--- config.mk ---
export PLATFORM = asap7
export DESIGN_NAME = tdm_demux_1_16
export DESIGN_NICKNAME = d
export VERILOG_FILES = /design/src/rtl/tdm_demux_1_16.sv
export SDC_FILE = /design/constraint.sdc
export NUM_CORES = 1
export LEC_CHECK = 0
export BUFFER_PORTS_ARGS = -buffer_cell BUFx2_ASAP7_75t_R
export CAP_MARGIN = 0
export CORE_MARGIN = 1.5
export CORE_UTILIZATION = 45
export CORNER = WC
export DETAILED_ROUTE_END_ITERATION = 7
export PLACE_DENSITY = 0.68
export SLEW_MARGIN = 20
export SYNTH_ARGS = -nofsm -noshare
export SYNTH_HDL_FRONTEND = slang
export SYNTH_SLANG_ARGS = --single-unit
--- constraint.sdc ---
# times in ps, capacitances in fF
create_clock -name clk -period 380 [get_ports clk]
set_input_delay 57 -clock clk [delete_from_list [all_inputs] [get_ports clk]]
set_output_delay 57 -clock clk [all_outputs]
set_load 2 [all_outputs]
--- src/rtl/tdm_demux_1_16.sv ---
// Serial-to-parallel TDM demultiplexer: rebuilds an N_CH-bit word from one bit per slot.
// Optional trailing even-parity bit per frame when TDM_PARITY_EN is defined.
module tdm_demux_1_16 #(
  parameter int N_CH  = 16,
  parameter int SEL_W = 4
) (
  input  logic             clk,
  input  logic             rst_n,
  input  logic             in,
  input  logic             in_valid,
  input  logic             frame_start,
  output logic [SEL_W-1:0] sel_out,
  output logic [0:N_CH-1]  out,
  output logic             out_valid,
  output logic             busy,
  output logic             frame_err
);

  typedef enum logic [1:0] {
    IDLE,
    COLLECT,
    PARITY
  } state_t;

  localparam logic [SEL_W-1:0] LAST_SLOT = SEL_W'(N_CH - 1);

  state_t            state;
  logic [0:N_CH-1]   shadow;

  assign busy = (state != IDLE);

  // NOTE: shadow is reset along with the rest so a reset mid-frame leaves no stale bits;
  // it is only N_CH flops, not a memory macro.
  always_ff @(posedge clk or negedge rst_n) begin
    if (!rst_n) begin
      state     <= IDLE;
      sel_out   <= '0;
      shadow    <= '0;
      out       <= '0;
      out_valid <= 1'b0;
      frame_err <= 1'b0;
    end else begin
      // NOTE: non-blocking everywhere so every read below sees pre-edge values.
      out_valid <= 1'b0;
      frame_err <= 1'b0;
      if (in_valid) begin
        if (frame_start) begin
          // A new frame start always wins; mid-frame it aborts the partial frame.
          if (state != IDLE) frame_err <= 1'b1;
          shadow[0] <= in;
          sel_out   <= SEL_W'(1);
          state     <= COLLECT;
        end else begin
          case (state)
            IDLE: ;
            COLLECT: begin
              shadow[sel_out] <= in;
              sel_out         <= sel_out + 1'b1;
              if (sel_out == LAST_SLOT) begin
`ifdef TDM_PARITY_EN
                state <= PARITY;
`else
                out       <= {shadow[0:N_CH-2], in};
                out_valid <= 1'b1;
                state     <= IDLE;
`endif
              end
            end
`ifdef TDM_PARITY_EN
            PARITY: begin
              // Even parity: the parity bit equals the XOR of the data bits.
              if (in == ^shadow) begin
                out       <= shadow;
                out_valid <= 1'b1;
              end else begin
                frame_err <= 1'b1;
              end
              sel_out <= '0;
              state   <= IDLE;
            end
`endif
            default: begin
              sel_out <= '0;
              state   <= IDLE;
            end
          endcase
        end
      end
    end
  end

endmodule

Yosys cells after proc, flatten, opt, wreduce, memory -nomap -nowiden
Cells that the tools add are included.
{ "totals": {"out_inout_bits": 23, "wordCells": 42, "ff_bits": 40, "in_bits": 5} }
{ "op_classes": {"n_addsub": 1, "n_reduce_logical": 9, "n_mux": 17, "bitwise": 2, "eq_ne": 4, "magnitude_cmp": 2} }
{ "ops": {"columns": ["operator", "count"], "rows": [
  ["$bwmux 16", 1],
  ["$mux 16", 1],
  ["$mux 1", 9],
  ["$pmux 4 s2", 1],
  ["$reduce_and 3->1", 2],
  ["$ge 5x5->1 const B", 1],
  ["$lt 5x1->1 const B", 1],
  ["$not 4->5", 1],
  ["$add 4x1->4 const B", 1],
  ["$demux 1 s4", 1],
  ["$eq 4x4->1 const B", 1],
  ["$mux 2", 2],
  ["$mux 4", 1],
  ["$pmux 2 s2", 1],
  ["$reduce_and 2->1", 2],
  ["$reduce_and 4->1", 1],
  ["$reduce_bool 2->1", 2],
  ["$ne 3x3->1 const B", 1],
  ["$eq 2x1->1 const B", 1],
  ["$logic_not 2->1", 1],
  ["$ne 2x2->1 const B", 1],
  ["$logic_and 1x1->1", 1],
  ["$not 1->1", 1]
]} }

Logic depth before layout (Yosys ltp)
Gate-level depths: netlist (run 1).
{ "logic_depth": {"ltp_word": 8, "depth_mapped": 6, "ltp_nobuf": 4} }

Least setup slack after synthesis (run 1)
OpenSTA, ideal clock, no wires.
{ "synth_timing": {"path_type": "flip-flop to flip-flop", "start": "register state[0]", "end": "register out[10] in the netlist's numbering", "path_stages_with_launch": 7, "path_slack_ps": -3.7, "n_path_buf": 2, "synth_period_minus_slack_ps": 383.7, "arrival_ps": 349.6, "cell_sequence": "DFFASRHQNx1 > BUFx3 > OR4x1 > OR4x1 > BUFx3 > NAND2x1 > OA21x2"} }
{ "synth_via": {"elab_chain_cells": 2} }
{ "synth_rtl": {"columns": ["element", "line", "rtl"], "rows": [
  ["start: declaration", "27", "state_t state;"],
  ["start signal: assignment", "36", "state <= IDLE;"],
  ["start signal: assignment", "52", "state <= COLLECT;"],
  ["start signal: assignment", "65", "state <= IDLE;"],
  ["$eq 2x1->1", "54", "case (state)"],
  ["$reduce_and 4->1 (no source line)", null, null],
  ["end signal: assignment", "63", "out <= {shadow[0:N_CH-2], in};"],
  ["end: declaration", "13", "output logic [0:N_CH-1] out,"]
]} }
Every way passes these cells.
A chain may end at the register's enable or synchronous reset.

Worst setup path after layout (run 1)
{ "layout_timing": {"start": "register sel_out[0]", "end": "register out[11] in the netlist's numbering"} }
{ "layout_via": {"elab_chain_cells": 2} }
{ "layout_rtl": {"columns": ["element", "line", "rtl"], "rows": [
  ["start: declaration", "12", "output logic [SEL_W-1:0] sel_out,"],
  ["start signal: assignment", "58", "sel_out <= sel_out + 1'b1;"],
  ["$eq 4x4->1", "59", "if (sel_out == LAST_SLOT) begin"],
  ["$reduce_and 4->1 (no source line)", null, null]
]} }
Every way passes these cells.

==> results of run 1 <==
[routing by layer]
layer / track usage, % / part of all wire [%] / vias to the layer above / wire length [um]
M1: - / - / 759 / -
M2: 11.61 / 40 / 1008 / 190
M3: 9.334 / 48 / 97 / 228
M4: 1.995 / 8.2 / 20 / 39
M5: 1.991 / 3.6 / 2 / 17
M6: 0 / 0 / 0 / 0
M7: 0 / 0 / - / 0
[power by group through the flow]
| stage | clock network, mW | registers, mW | logic, mW |
|---|---|---|---|
| 4_1_cts | 0.0574 | 0.126 | 0.106 |
| 3_5_place_dp | 0 | 0.129 | 0.105 |
| 5_1_grt | 0.0601 | 0.127 | 0.114 |
| 6_report | 0.0565 | 0.126 | 0.107 |
| 2_1_floorplan | 0 | 0.126 | 0.0830 |
| 3_3_place_gp | 0 | 0.128 | 0.104 |
[metrics by stage]
stage	hold slack, ps	setup TNS (ps)	setup WS [ps]
floorplan	28.75	-1.178	-0.6545
global placement	86.84	0	18.16
detailed placement	88.89	0	18.75
CTS	20.50	0	4.279
global route	17.08	-60.49	-6.031
finish	15.60	0	0.01602
[kinds of logic after synthesis]
| logic type | Yosys count |
|---|---|
| DFF | 38 |
| other | 1 |
| and+or+nand+nor | 68 |
| buffers and inverters | 51 |
| AOI/OAI and AO/OA | 42 |
[state kept, by name, summed over array words and instances (netlist names)]
register / flops
frame_err: 1
out: 16
out_valid: 1
sel_out: 4
shadow: 15
state: 1
[worst min-delay path by stage]
stage                 end  cells past startpoint  startpoint  slack (ps)
6_report          out[13]                      2       rst_n          16
5_1_grt           out[13]                      2       rst_n          17
4_1_cts        shadow[14]                      1       rst_n          21
3_5_place_dp       out[0]                      1   shadow[0]          89
3_3_place_gp       out[0]                      1   shadow[0]          87
2_1_floorplan   frame_err                      0       rst_n          29
[placed cells by master, fill, tap and decap left out, types with 3 or more instances in the layout]
cell	netlist	final
NAND2x1	20	19
OA21x2	16	16
AND3x1	5	5
INVx1	36	34
AO21x1	18	18
AND4x1	12	12
INVx2	2	4
AND2x2	8	8
BUFx2	8	39
NOR2x1	3	3
TIEHIx1	1	38
OR3x1	7	7
DFFASRHQNx1	38	38
AOI21x1	4	4
OR4x1	10	10
BUFx3	3	4
[area by class of cell]
class	count	area, um2
Tap cell	56	1.633
Clock buffer	8	0.8165
Multi-Input combinational cell	110	10.59
Sequential cell	38	14.41
Timing Repair Buffer	39	3.018
Tie cell	38	1.662
Inverter	39	1.793
Fill cell	347	25.28
[worst reg2reg max path: cells and delay by family (launching register included)]
family / cells / stage delay (ps)
simple gates: 3 / 177
flops: 1 / 109
buf+inv: 1 / 49
compound gates: 1 / 17
[repair_timing]
action / in CTS / in global routing
resized for setup: 2 / 5
hold endpoints to repair: 0 / 14
hold buffers: 0 / 1
gates cloned: 0 / 0
endpoints found under the setup margin: 2 / 9
setup buffers: 0 / 1
==> summary.md, run 1 <==
| Metric | Value |
|---|---|
| HPWL Detailed | `between 300 and 400 um` |
| Clk pwr share | `19.5%` |
| F_max | `2632 MHz` |
| Vias | `~1,900` |
| Crit path kind | `flop to flop` |
| Die Area | `between 100 and 150 um2` |
| Post-synthesis cell area | `approximately 28 um2` |
| Adder-Cell Fraction of Synth Area | `0%` |
| Leak | `315.7 nW` |
| RR Endpoint | `out[11]` |
| P&R area growth vs syn | `22.29%` |
| Global-route wire length before repair | `805 um` |
| Status | `completed` |
| Final worst path period share | `~100%` |
| Pins Over Slew Limit | `0` |
| Final Setup Violations | `0` |
| Clock insertion delay at the later pin of the skew report | `77 ps` |
| Compound-Gate Fraction of Synth Area | `15.14%` |
| Hold Violations, Final | `0` |
| Post-Layout Inst Area | `33.91 um2` |
| Arrival @ worst endpoint | `428 ps` |
| Clk slew on worst S/H paths | `a little over 50 ps` |
| Max clock buf depth | `2` |
| R2R setup slack | `0.02 ps` |
| Net Sw Power | `0.09987 mW` |
| Most frequent cell after synthesis | `DFFASRHQNx1` |
| Setup Skew | `between 7 and 8 ps` |
| Slew HR | `45.55%` |
| Die Y | `10.85 um` |
| Min cycle time layout | `380.0 ps` |
| Synth area leader | `DFFASRHQNx1` |
| Combinational share of power | `37.0%` |
| Synth top area share | `between 50 and 60%` |
| Most used cell, CP | `OR4x1` |
| Overall Global Routing Usage | `under 10%` |
| Crit path to | `out[11]` |
| NumNets Final | `276` |
| Port Buf Inserts | `27` |
| Xor-xnor portion of the synthesized cell area | `0%` |
| DR WL/cell | `1.448 um` |
| Placed cell count | `318` |
| Cell Area, Placed | `roughly 33 um2` |
| Yosys cell types | `25` |
| Seq pwr share | `43.5%` |
| Pint | `0.1890 mW` |
| # rows | `28` |
| Ys flop type | `DFFASRHQNx1` |
| Slowest stage delay, CP | `109 ps` |
| Worst-path cell chain | `OR4x1, OR4x1, BUFx6f, AND2x2, AOI21x1` |
| Worst Tran Pin Value | `174.2 ps` |
| Post-DR vias/cell | `5.750` |
| Die X | `~11 um` |
| Seq/Total Area, Yosys | `51.95%` |
| Core Util, Final | `between 50% and 60%` |
| Switching Share | `34.53%` |
| Crit path capture type | `flop` |
| Worst-path fanout max | `20` |
| Hold crit path type | `primary input to asynchronous set/reset pin` |
| Largest family of logic cells by synthesized area | `simple AND/OR/NAND/NOR gates` |
| Total Power | `just under 0.3 mW` |
| H-tree levels | `2` |
| Power Dens Cells | `8528 mW/mm2` |
| Root Buffer | `BUFx2` |
| CTS Sinks | `38` |
| #FFs+latches synth | `38` |
| Commonest cells post-synth | `DFFASRHQNx1, INVx1, NAND2x1` |
| Family with the most delay on the worst path | `simple AND/OR/NAND/NOR gates` |
| Final GP Congestion | `0.4984` |
| FF-to-FF Start | `sel_out[0]` |
| # IOs | `28` |
| Mean cell area of the mapped netlist | `0.1387 um2` |
| Syn. warnings | `1` |
| Ant. Diodes | `0` |
| Synth top area cells | `DFFASRHQNx1, NAND2x1, OA21x2, AO21x1, INVx1` |
| Largest net degree at the start of global routing | `39` |
| Critical Path RT | `~430 ps` |
| DRT Pass-1 Iters | `2` |
| Startpoint types | `flop` |
| Post-route ant nets | `0` |
| Max-Cap Viols | `0` |
| Drc violations | `0` |
| RSZ-0062 raised after global routing | `true` |
| Post-synthesis cell count | `200` |
| CP startpoint | `sel_out[0]` |
| Non-Filler Instances | `328` |
| GRT overflow | `0` |
| Total core area | `approximately 60 um2` |
| CTS buffer count | `5` |
| Share of cells above drive strength 1 | `between 20% and 30%` |
| Crit-path slowest cell | `DFFASRHQNx1` |
| Vias in the first global route | `1,707` |
| Fraction of the mapped netlist area in simple logic gates | `a little under a quarter` |
| DRT Wirelength | `about 480 um` |
| CP bufs+invs | `1` |
| Maximum vdd ir drop | `2032 uV` |
| Async set or reset register ratio after synthesis | `100.0%` |
| TritonCTS clock tree | `built` |
| Crit path depth | `5` |
| Initial Utilization | `46.85%` |
| Detailed Route Iter0 Violations | `75` |
| R2r worst-path depth | `5` |
(Power assumes the default switching activity.)
==> inputs of run 2 (changes only) <==
Settings changed: PLACE_DENSITY 0.68 to 0.65.
==> run 2 against run 1 <==
  * Combinational power up 4%
  * Die area unchanged
  * Clock power down 1%
  * Hold slack better by 0.31 ps
  * Cell count rose by 0.30%
  * Design area rose by 0.21%
  * Via count down 0.90%
  * First-iteration DRC count shrank 32%
  * Worst setup slack gained 9.4 ps
  * Total power up 0.71%
  * Register-to-register slack improved by 9 ps
  * Critical path type unchanged
  * Critical endpoint is now out[0]
  * Largest power group unchanged
==> summary.md, run 2 (same netlist as run 1, synthesis figures left out) <==
| Metric | Value |
|---|---|
| Top reg by flops | `out` |
| Vias | `1,869 (-0.90%)` |
| Max reg flops | `16 (unchanged)` |
| Most used cell, CP | `OR4x1` |
| CTS Sinks | `38 (unchanged)` |
| RSZ-0062 raised after global routing | `false` |
| DRT Pass-1 Iters | `4 (+2)` |
| Startpoint types | `flop` |
| Total Power | `0.2913 mW (+0.71%)` |
| Post-DR vias/cell | `5.681 (-1.2%)` |
| Hold Violations, Final | `0 (unchanged)` |
| Port Buf Inserts | `27 (unchanged)` |
| Max clock buf depth | `2 (unchanged)` |
| Clk pwr share | `19.2% (-0.3 points)` |
| Slowest stage delay, CP | `107 ps (-2 ps)` |
| Die Y | `10.85 um (unchanged)` |
| Net Sw Power | `0.1001 mW (+0.27%)` |
| Critical Path RT | `429 ps (about the same)` |
| Total negative slack | `0 ps (unchanged)` |
| Overall Global Routing Usage | `5.276% (+0.20 points)` |
| Worst Tran Pin Value | `173.7 ps (-0.5445 ps)` |
| Min cycle time layout | `370.6 ps (-9.355 ps)` |
| Setup Skew | `5.997 ps (-1.283 ps)` |
| Clock insertion delay at the later pin of the skew report | `76 ps (about the same)` |
| F_max | `2698 MHz (+2.5%)` |
| Pint | `0.1908 mW (+0.94%)` |
| Slew HR | `45.72% (+0.17 points)` |
| Hold crit path type | `primary input to asynchronous set/reset pin` |
| Die X | `10.85 um (unchanged)` |
| CTS buffer count | `5 (unchanged)` |
| Slack of the critical path | `9.371 ps (+9.355 ps)` |
| Pins Over Slew Limit | `0 (unchanged)` |
| Final GP Congestion | `0.5017 (+0.66%)` |
| H-tree levels | `2 (unchanged)` |
| R2R setup slack | `9 ps (+9 ps)` |
| Final Setup Violations | `0 (unchanged)` |
| FF-to-FF Start | `state[0]` |
| Worst-path cell chain | `OR4x1, OR4x1, BUFx6f, AND2x2, AOI21x1` |
| Switching Share | `34.38% (-0.15 points)` |
| Top Registers | `out x16, shadow x15, sel_out x4` |
| Drc violations | `0 (unchanged)` |
| Min Hold Slack | `15.91 ps (+0.3103 ps)` |
| Detailed Route Iter0 Violations | `51 (-32%)` |
| Combinational share of power | `38.2% (+1.2 points)` |
| Post-route ant nets | `0 (unchanged)` |
| Clk slew on worst S/H paths | `51 ps (about the same)` |
| # IOs | `28 (unchanged)` |
| Final worst path period share | `97.53% (-2.5 points)` |
| Arrival @ worst endpoint | `420 ps (-9 ps)` |
| Seq pwr share | `42.6% (-0.9 points)` |
| NumNets Final | `277 (+0.36%)` |
| Maximum vdd ir drop | `2178 uV (+7.2%)` |
| Ant. Diodes | `0 (unchanged)` |
| Crit path capture type | `flop` |
| Global-route wire length before repair | `835 um (+3.7%)` |
| Core Util, Final | `57.41% (+0.12 points)` |
| Crit-path slowest cell | `DFFASRHQNx1` |
| Status | `completed` |
| GRT overflow | `0 (unchanged)` |
| TritonCTS clock tree | `built` |
| Die Area | `117.7 um2 (unchanged)` |
| Crit path kind | `flop to flop` |
| Total core area | `59.19 um2 (unchanged)` |
| CP startpoint | `state[0]` |
| Largest net degree at the start of global routing | `39 (unchanged)` |
| P&R area growth vs syn | `22.56%` |
| Place WS | `17.52 ps (-1.226 ps)` |
| FILL cells | `361 (+4.0%)` |
| HPWL Detailed | `373 um (+5.5%)` |
| Root Buffer | `BUFx2` |
| Worst-path fanout max | `20 (unchanged)` |
| Vias in the first global route | `1,832 (+7.3%)` |
| DRT Wirelength | `495 um (+4.2%)` |
| Power Dens Cells | `8570 mW/mm2 (+0.49%)` |
| Leak | `318.5 nW (+0.90%)` |
| RR Endpoint | `out[0]` |
| Max-Cap Viols | `0 (unchanged)` |
| R2r worst-path depth | `5 (unchanged)` |
| Share of cells above drive strength 1 | `28.94% (-0.11 points)` |
| # rows | `28 (unchanged)` |
| Initial Utilization | `46.85% (unchanged)` |
| Most frequent cells in the layout | `BUFx2, DFFASRHQNx1, TIEHIx1` |
| Crit path to | `out[0]` |
| DR WL/cell | `1.505 um (+3.9%)` |
## run 2: changes by cell type in the layout (fill, tap and decap cells not counted)
cell     change
BUFx3        +2
BUFx2        -1
BUFx4f       -1
BUFx6f       +1
NAND2x1      +1
NAND2x2      -1
## run 2: layout make-up
class / count / area [um2] / area share (%)
sequential: 38 / 14.41 / 42.39
multi-input combinational: 110 / 10.53 / 30.97
timing repair buffer: 40 / 3.149 / 9.266
inverter: 39 / 1.793 / 5.277
tie: 38 / 1.662 / 4.891
tap: 56 / 1.633 / 4.805
clock buffer: 8 / 0.8165 / 2.402
## run 2: per-layer routing
layer,GRT usage [%],wire length (um),vias up
M7,0,0,-
M6,0,0,0
M5,1.922,15,0
M4,1.828,36,19
M3,10.10,241,79
M2,11.94,201,1010
M1,-,-,761
## run 2: worst min-delay path by stage
stage / start / endpoint / slack [ps]
after floorplan: rst_n / frame_err / 29
after detailed placement: shadow[11] / out[11] / 89
after CTS: rst_n / shadow[14] / 22
after global placement: shadow[0] / out[0] / 88
final: rst_n / shadow[14] / 16
after global routing: rst_n / shadow[13] / 20
## run 2: what timing repair did
item	4_1_cts	5_1_grt
endpoints found under the hold margin	0	4
gates cloned	0	0
resized for setup	1	2
setup endpoints to repair	1	3
hold buffers	0	1
setup buffers	0	1
## run 2: worst max-delay path: cells and delay by family (launching register included)
kind,cells,cell delay [ps]
compound gates,1,17
buf+inv,1,46
simple gates,3,169
flops,1,107
## run 2: power groups by stage
stage,Sequential (mW),Clock (mW),Combinational (mW)
after floorplan,0.126,0,0.0830
after global placement,0.129,0,0.106
after detailed placement,0.129,0,0.107
after CTS,0.126,0.0571,0.107
after global routing,0.125,0.0591,0.118
final,0.124,0.0559,0.111
## run 2: through the flow
step                      std cells  cell area [um2]
after floorplan                 237            29.41
after global placement          319            32.89
after detailed placement        319            32.89
after CTS                       327            33.72
after global routing            329            33.99
final                           329            33.99
==> inputs of run 3 (changes only) <==
Settings changed: PLACE_DENSITY 0.65 to 0.62.
Clock period 380 ps to 400 ps, I/O delays scaled along.
==> run 3 against run 2 <==
  * Routed wire length rose by 1.2%
  * Critical path depth shrank 2
  * Clock-buffer cell count fell by 1
  * Non-clock buffer count rose by 2
  * Cell count is 0.30% higher
  * Total power fell by 5.7%
  * First-iteration DRC count rose to 2.5 times the previous value
  * Die area unchanged
  * Register-to-register slack improved by 11 ps
  * Largest power group unchanged
  * Clock skew increased by 1.9 ps
  * Via count is 2.9% higher
  * Sequential share of layout area down 0.27 points
==> summary.md, run 3 (same netlist as run 1, synthesis figures left out) <==
| Metric | Value |
|---|---|
| CTS Sinks | `38 (unchanged)` |
| Leak | `323.7 nW (+1.6%)` |
| Register area | `14.41 um2 (unchanged)` |
| Post-Layout Inst Area | `34.20 um2 (+0.64%)` |
| DRT Wirelength | `501 um (+1.2%)` |
| Top Registers | `out x16, shadow x15, sel_out x4` |
| Vias in the first global route | `1,797 (-1.9%)` |
| # IOs | `28 (unchanged)` |
| # rows | `28 (unchanged)` |
| Power Dens Cells | `8034 mW/mm2 (-6.3%)` |
| H-tree levels | `2 (unchanged)` |
| Crit-path slowest cell | `DFFASRHQNx1` |
| Overall Global Routing Usage | `5.362% (+0.087 points)` |
| Final Setup Violations | `0 (unchanged)` |
| Worst-path cell chain | `BUFx3, INVx1, BUFx2` |
| Hold Violations, Final | `0 (unchanged)` |
| Root Buffer | `BUFx2` |
| Area of the multi-input gates | `10.53 um2 (unchanged)` |
| CP bufs+invs | `3 (+2)` |
| Clock insertion delay at the later pin of the skew report | `78 ps (+2 ps)` |
| Hold crit path type | `primary input to asynchronous set/reset pin` |
| Die Y | `10.85 um (unchanged)` |
| Cell Area, Placed | `32.83 um2 (-0.18%)` |
| DR WL/cell | `1.518 um (+0.91%)` |
| CTS buffer count | `5 (unchanged)` |
| Max reg flops | `16 (unchanged)` |
| TritonCTS clock tree | `built` |
| Pins Over Slew Limit | `0 (unchanged)` |
| Ant. Diodes | `0 (unchanged)` |
| Worst Tran Pin Value | `86.82 ps (-86.87 ps)` |
| Final worst path period share | `95.46%` |
| GRT overflow | `0 (unchanged)` |
| Slew HR | `72.87% (+27 points)` |
| Commonest non-fill, non-tap cell in the layout | `BUFx2` |
| Post-DR vias/cell | `5.830 (+2.6%)` |
| Vias | `1,924 (+2.9%)` |
| Startpoint types | `flop` |
| Setup Skew | `7.878 ps (+1.881 ps)` |
| Status | `completed` |
| Top reg by flops | `out` |
| Slowest stage delay, CP | `103 ps (-3 ps)` |
| Most frequent cells in the layout | `BUFx2, DFFASRHQNx1, TIEHIx1` |
| RSZ-0062 raised after global routing | `false` |
| Total core area | `59.19 um2 (unchanged)` |
| Die Area | `117.7 um2 (unchanged)` |
| Port Buf Inserts | `27 (unchanged)` |
| Largest net degree at the start of global routing | `39 (unchanged)` |
| Share of cells above drive strength 1 | `28.47% (-0.47 points)` |
| Crit path kind | `flop to output port` |
| Critical Path RT | `340 ps (-89 ps)` |
| FILL cells | `353 (-2.2%)` |
| Global-route wire length before repair | `843 um (+0.96%)` |
| Initial Utilization | `46.85% (unchanged)` |
| Detailed Route Iter0 Violations | `128 (+150%)` |
| F_max | `2619 MHz` |
| DRT Pass-1 Iters | `2 (-2)` |
| HPWL Detailed | `366.1 um (-1.8%)` |
| Worst-path fanout max | `15 (-25%)` |
| Min cycle time layout | `381.8 ps` |
| Arrival @ worst endpoint | `322 ps (-98 ps)` |
| Clk slew on worst S/H paths | `52 ps (+2 ps)` |
| Family with the most delay on the worst path | `buffers and inverters` |
| Final GP Congestion | `0.4993 (-0.48%)` |
| Crit path capture type | `output port` |
| Total negative slack | `0 ps (unchanged)` |
| Max clock buf depth | `2 (unchanged)` |
| Post-route ant nets | `0 (unchanged)` |
| NumNets Final | `279 (+0.72%)` |
| Crit path depth | `3 (-2)` |
| Max-Cap Viols | `0 (unchanged)` |
| R2r worst-path depth | `5 (unchanged)` |
| Maximum vdd ir drop | `1746 uV (-20%)` |
| Die X | `10.85 um (unchanged)` |
| P&R area growth vs syn | `23.34%` |
| Drc violations | `0 (unchanged)` |
[run 3: cell types whose count changed in the layout (fill, tap and decap cells not counted), moves of 2 or more]
cell / change
INVx1: +2
BUFx2: +3
INVx2: -2
BUFx10: +2
BUFx3: -4
[run 3: path summary, 6_finish.rpt]
path,slack (ps),startpoint,end
min in group clk,30,in_valid,sel_out[3]
worst min register to register,88,shadow[0],out[0]
max in group asynchronous,312,rst_n,out[7]
worst min-delay path,12,rst_n,shadow[14]
worst max register to register,20,state[0],out[1]
worst max-delay path,18,sel_out[0],sel_out[0]
[run 3: power breakdown]
group          switching (mW)  leakage [nW]  internal [mW]
Clock                  0.0276          13.2         0.0264
Sequential             0.0120          92.0          0.107
Combinational          0.0559           219         0.0459
[run 3: layer usage]
layer,vias to the layer above,track usage [%],wire (um)
M7,-,0,0
M6,0,0,0
M5,0,1.716,14
M4,19,2.194,43
M3,98,10.56,245
M2,1043,11.68,199
M1,764,-,-
[run 3: final cells by class]
cell class | instances | share of cell area, %
Tie cell | 38 | 4.859
Multi-Input combinational cell | 110 | 30.78
Timing Repair Buffer | 42 | 10.06
Inverter | 39 | 5.158
Clock buffer | 7 | 2.259
Sequential cell | 38 | 42.11
Tap cell | 56 | 4.774
[run 3: repair_timing]
action	4_1_cts	5_1_grt
setup buffers	0	0
hold endpoints to repair	0	11
hold buffers	0	2
cloned	0	0
endpoints found under the setup margin	1	2
resized for setup	1	3
[run 3: per-stage QoR]
step                      hold WS [ps]  utilization [%]  std cells  total power [mW]  worst slack, ps
after floorplan                  31.75                -        237            0.1984            16.31
after global placement           86.99            55.47        319            0.2214            34.01
after detailed placement         90.11            55.47        319            0.2221            30.31
after CTS                        23.90            56.80        326            0.2751            2.271
after global routing             5.600            57.78        330            0.2865            2.117
final                            11.88            57.78        330            0.2748            18.15
[run 3: worst min-delay path: cells and delay by family]
family / cells / cell delay [ps]
buffers and inverters: 3 / 77
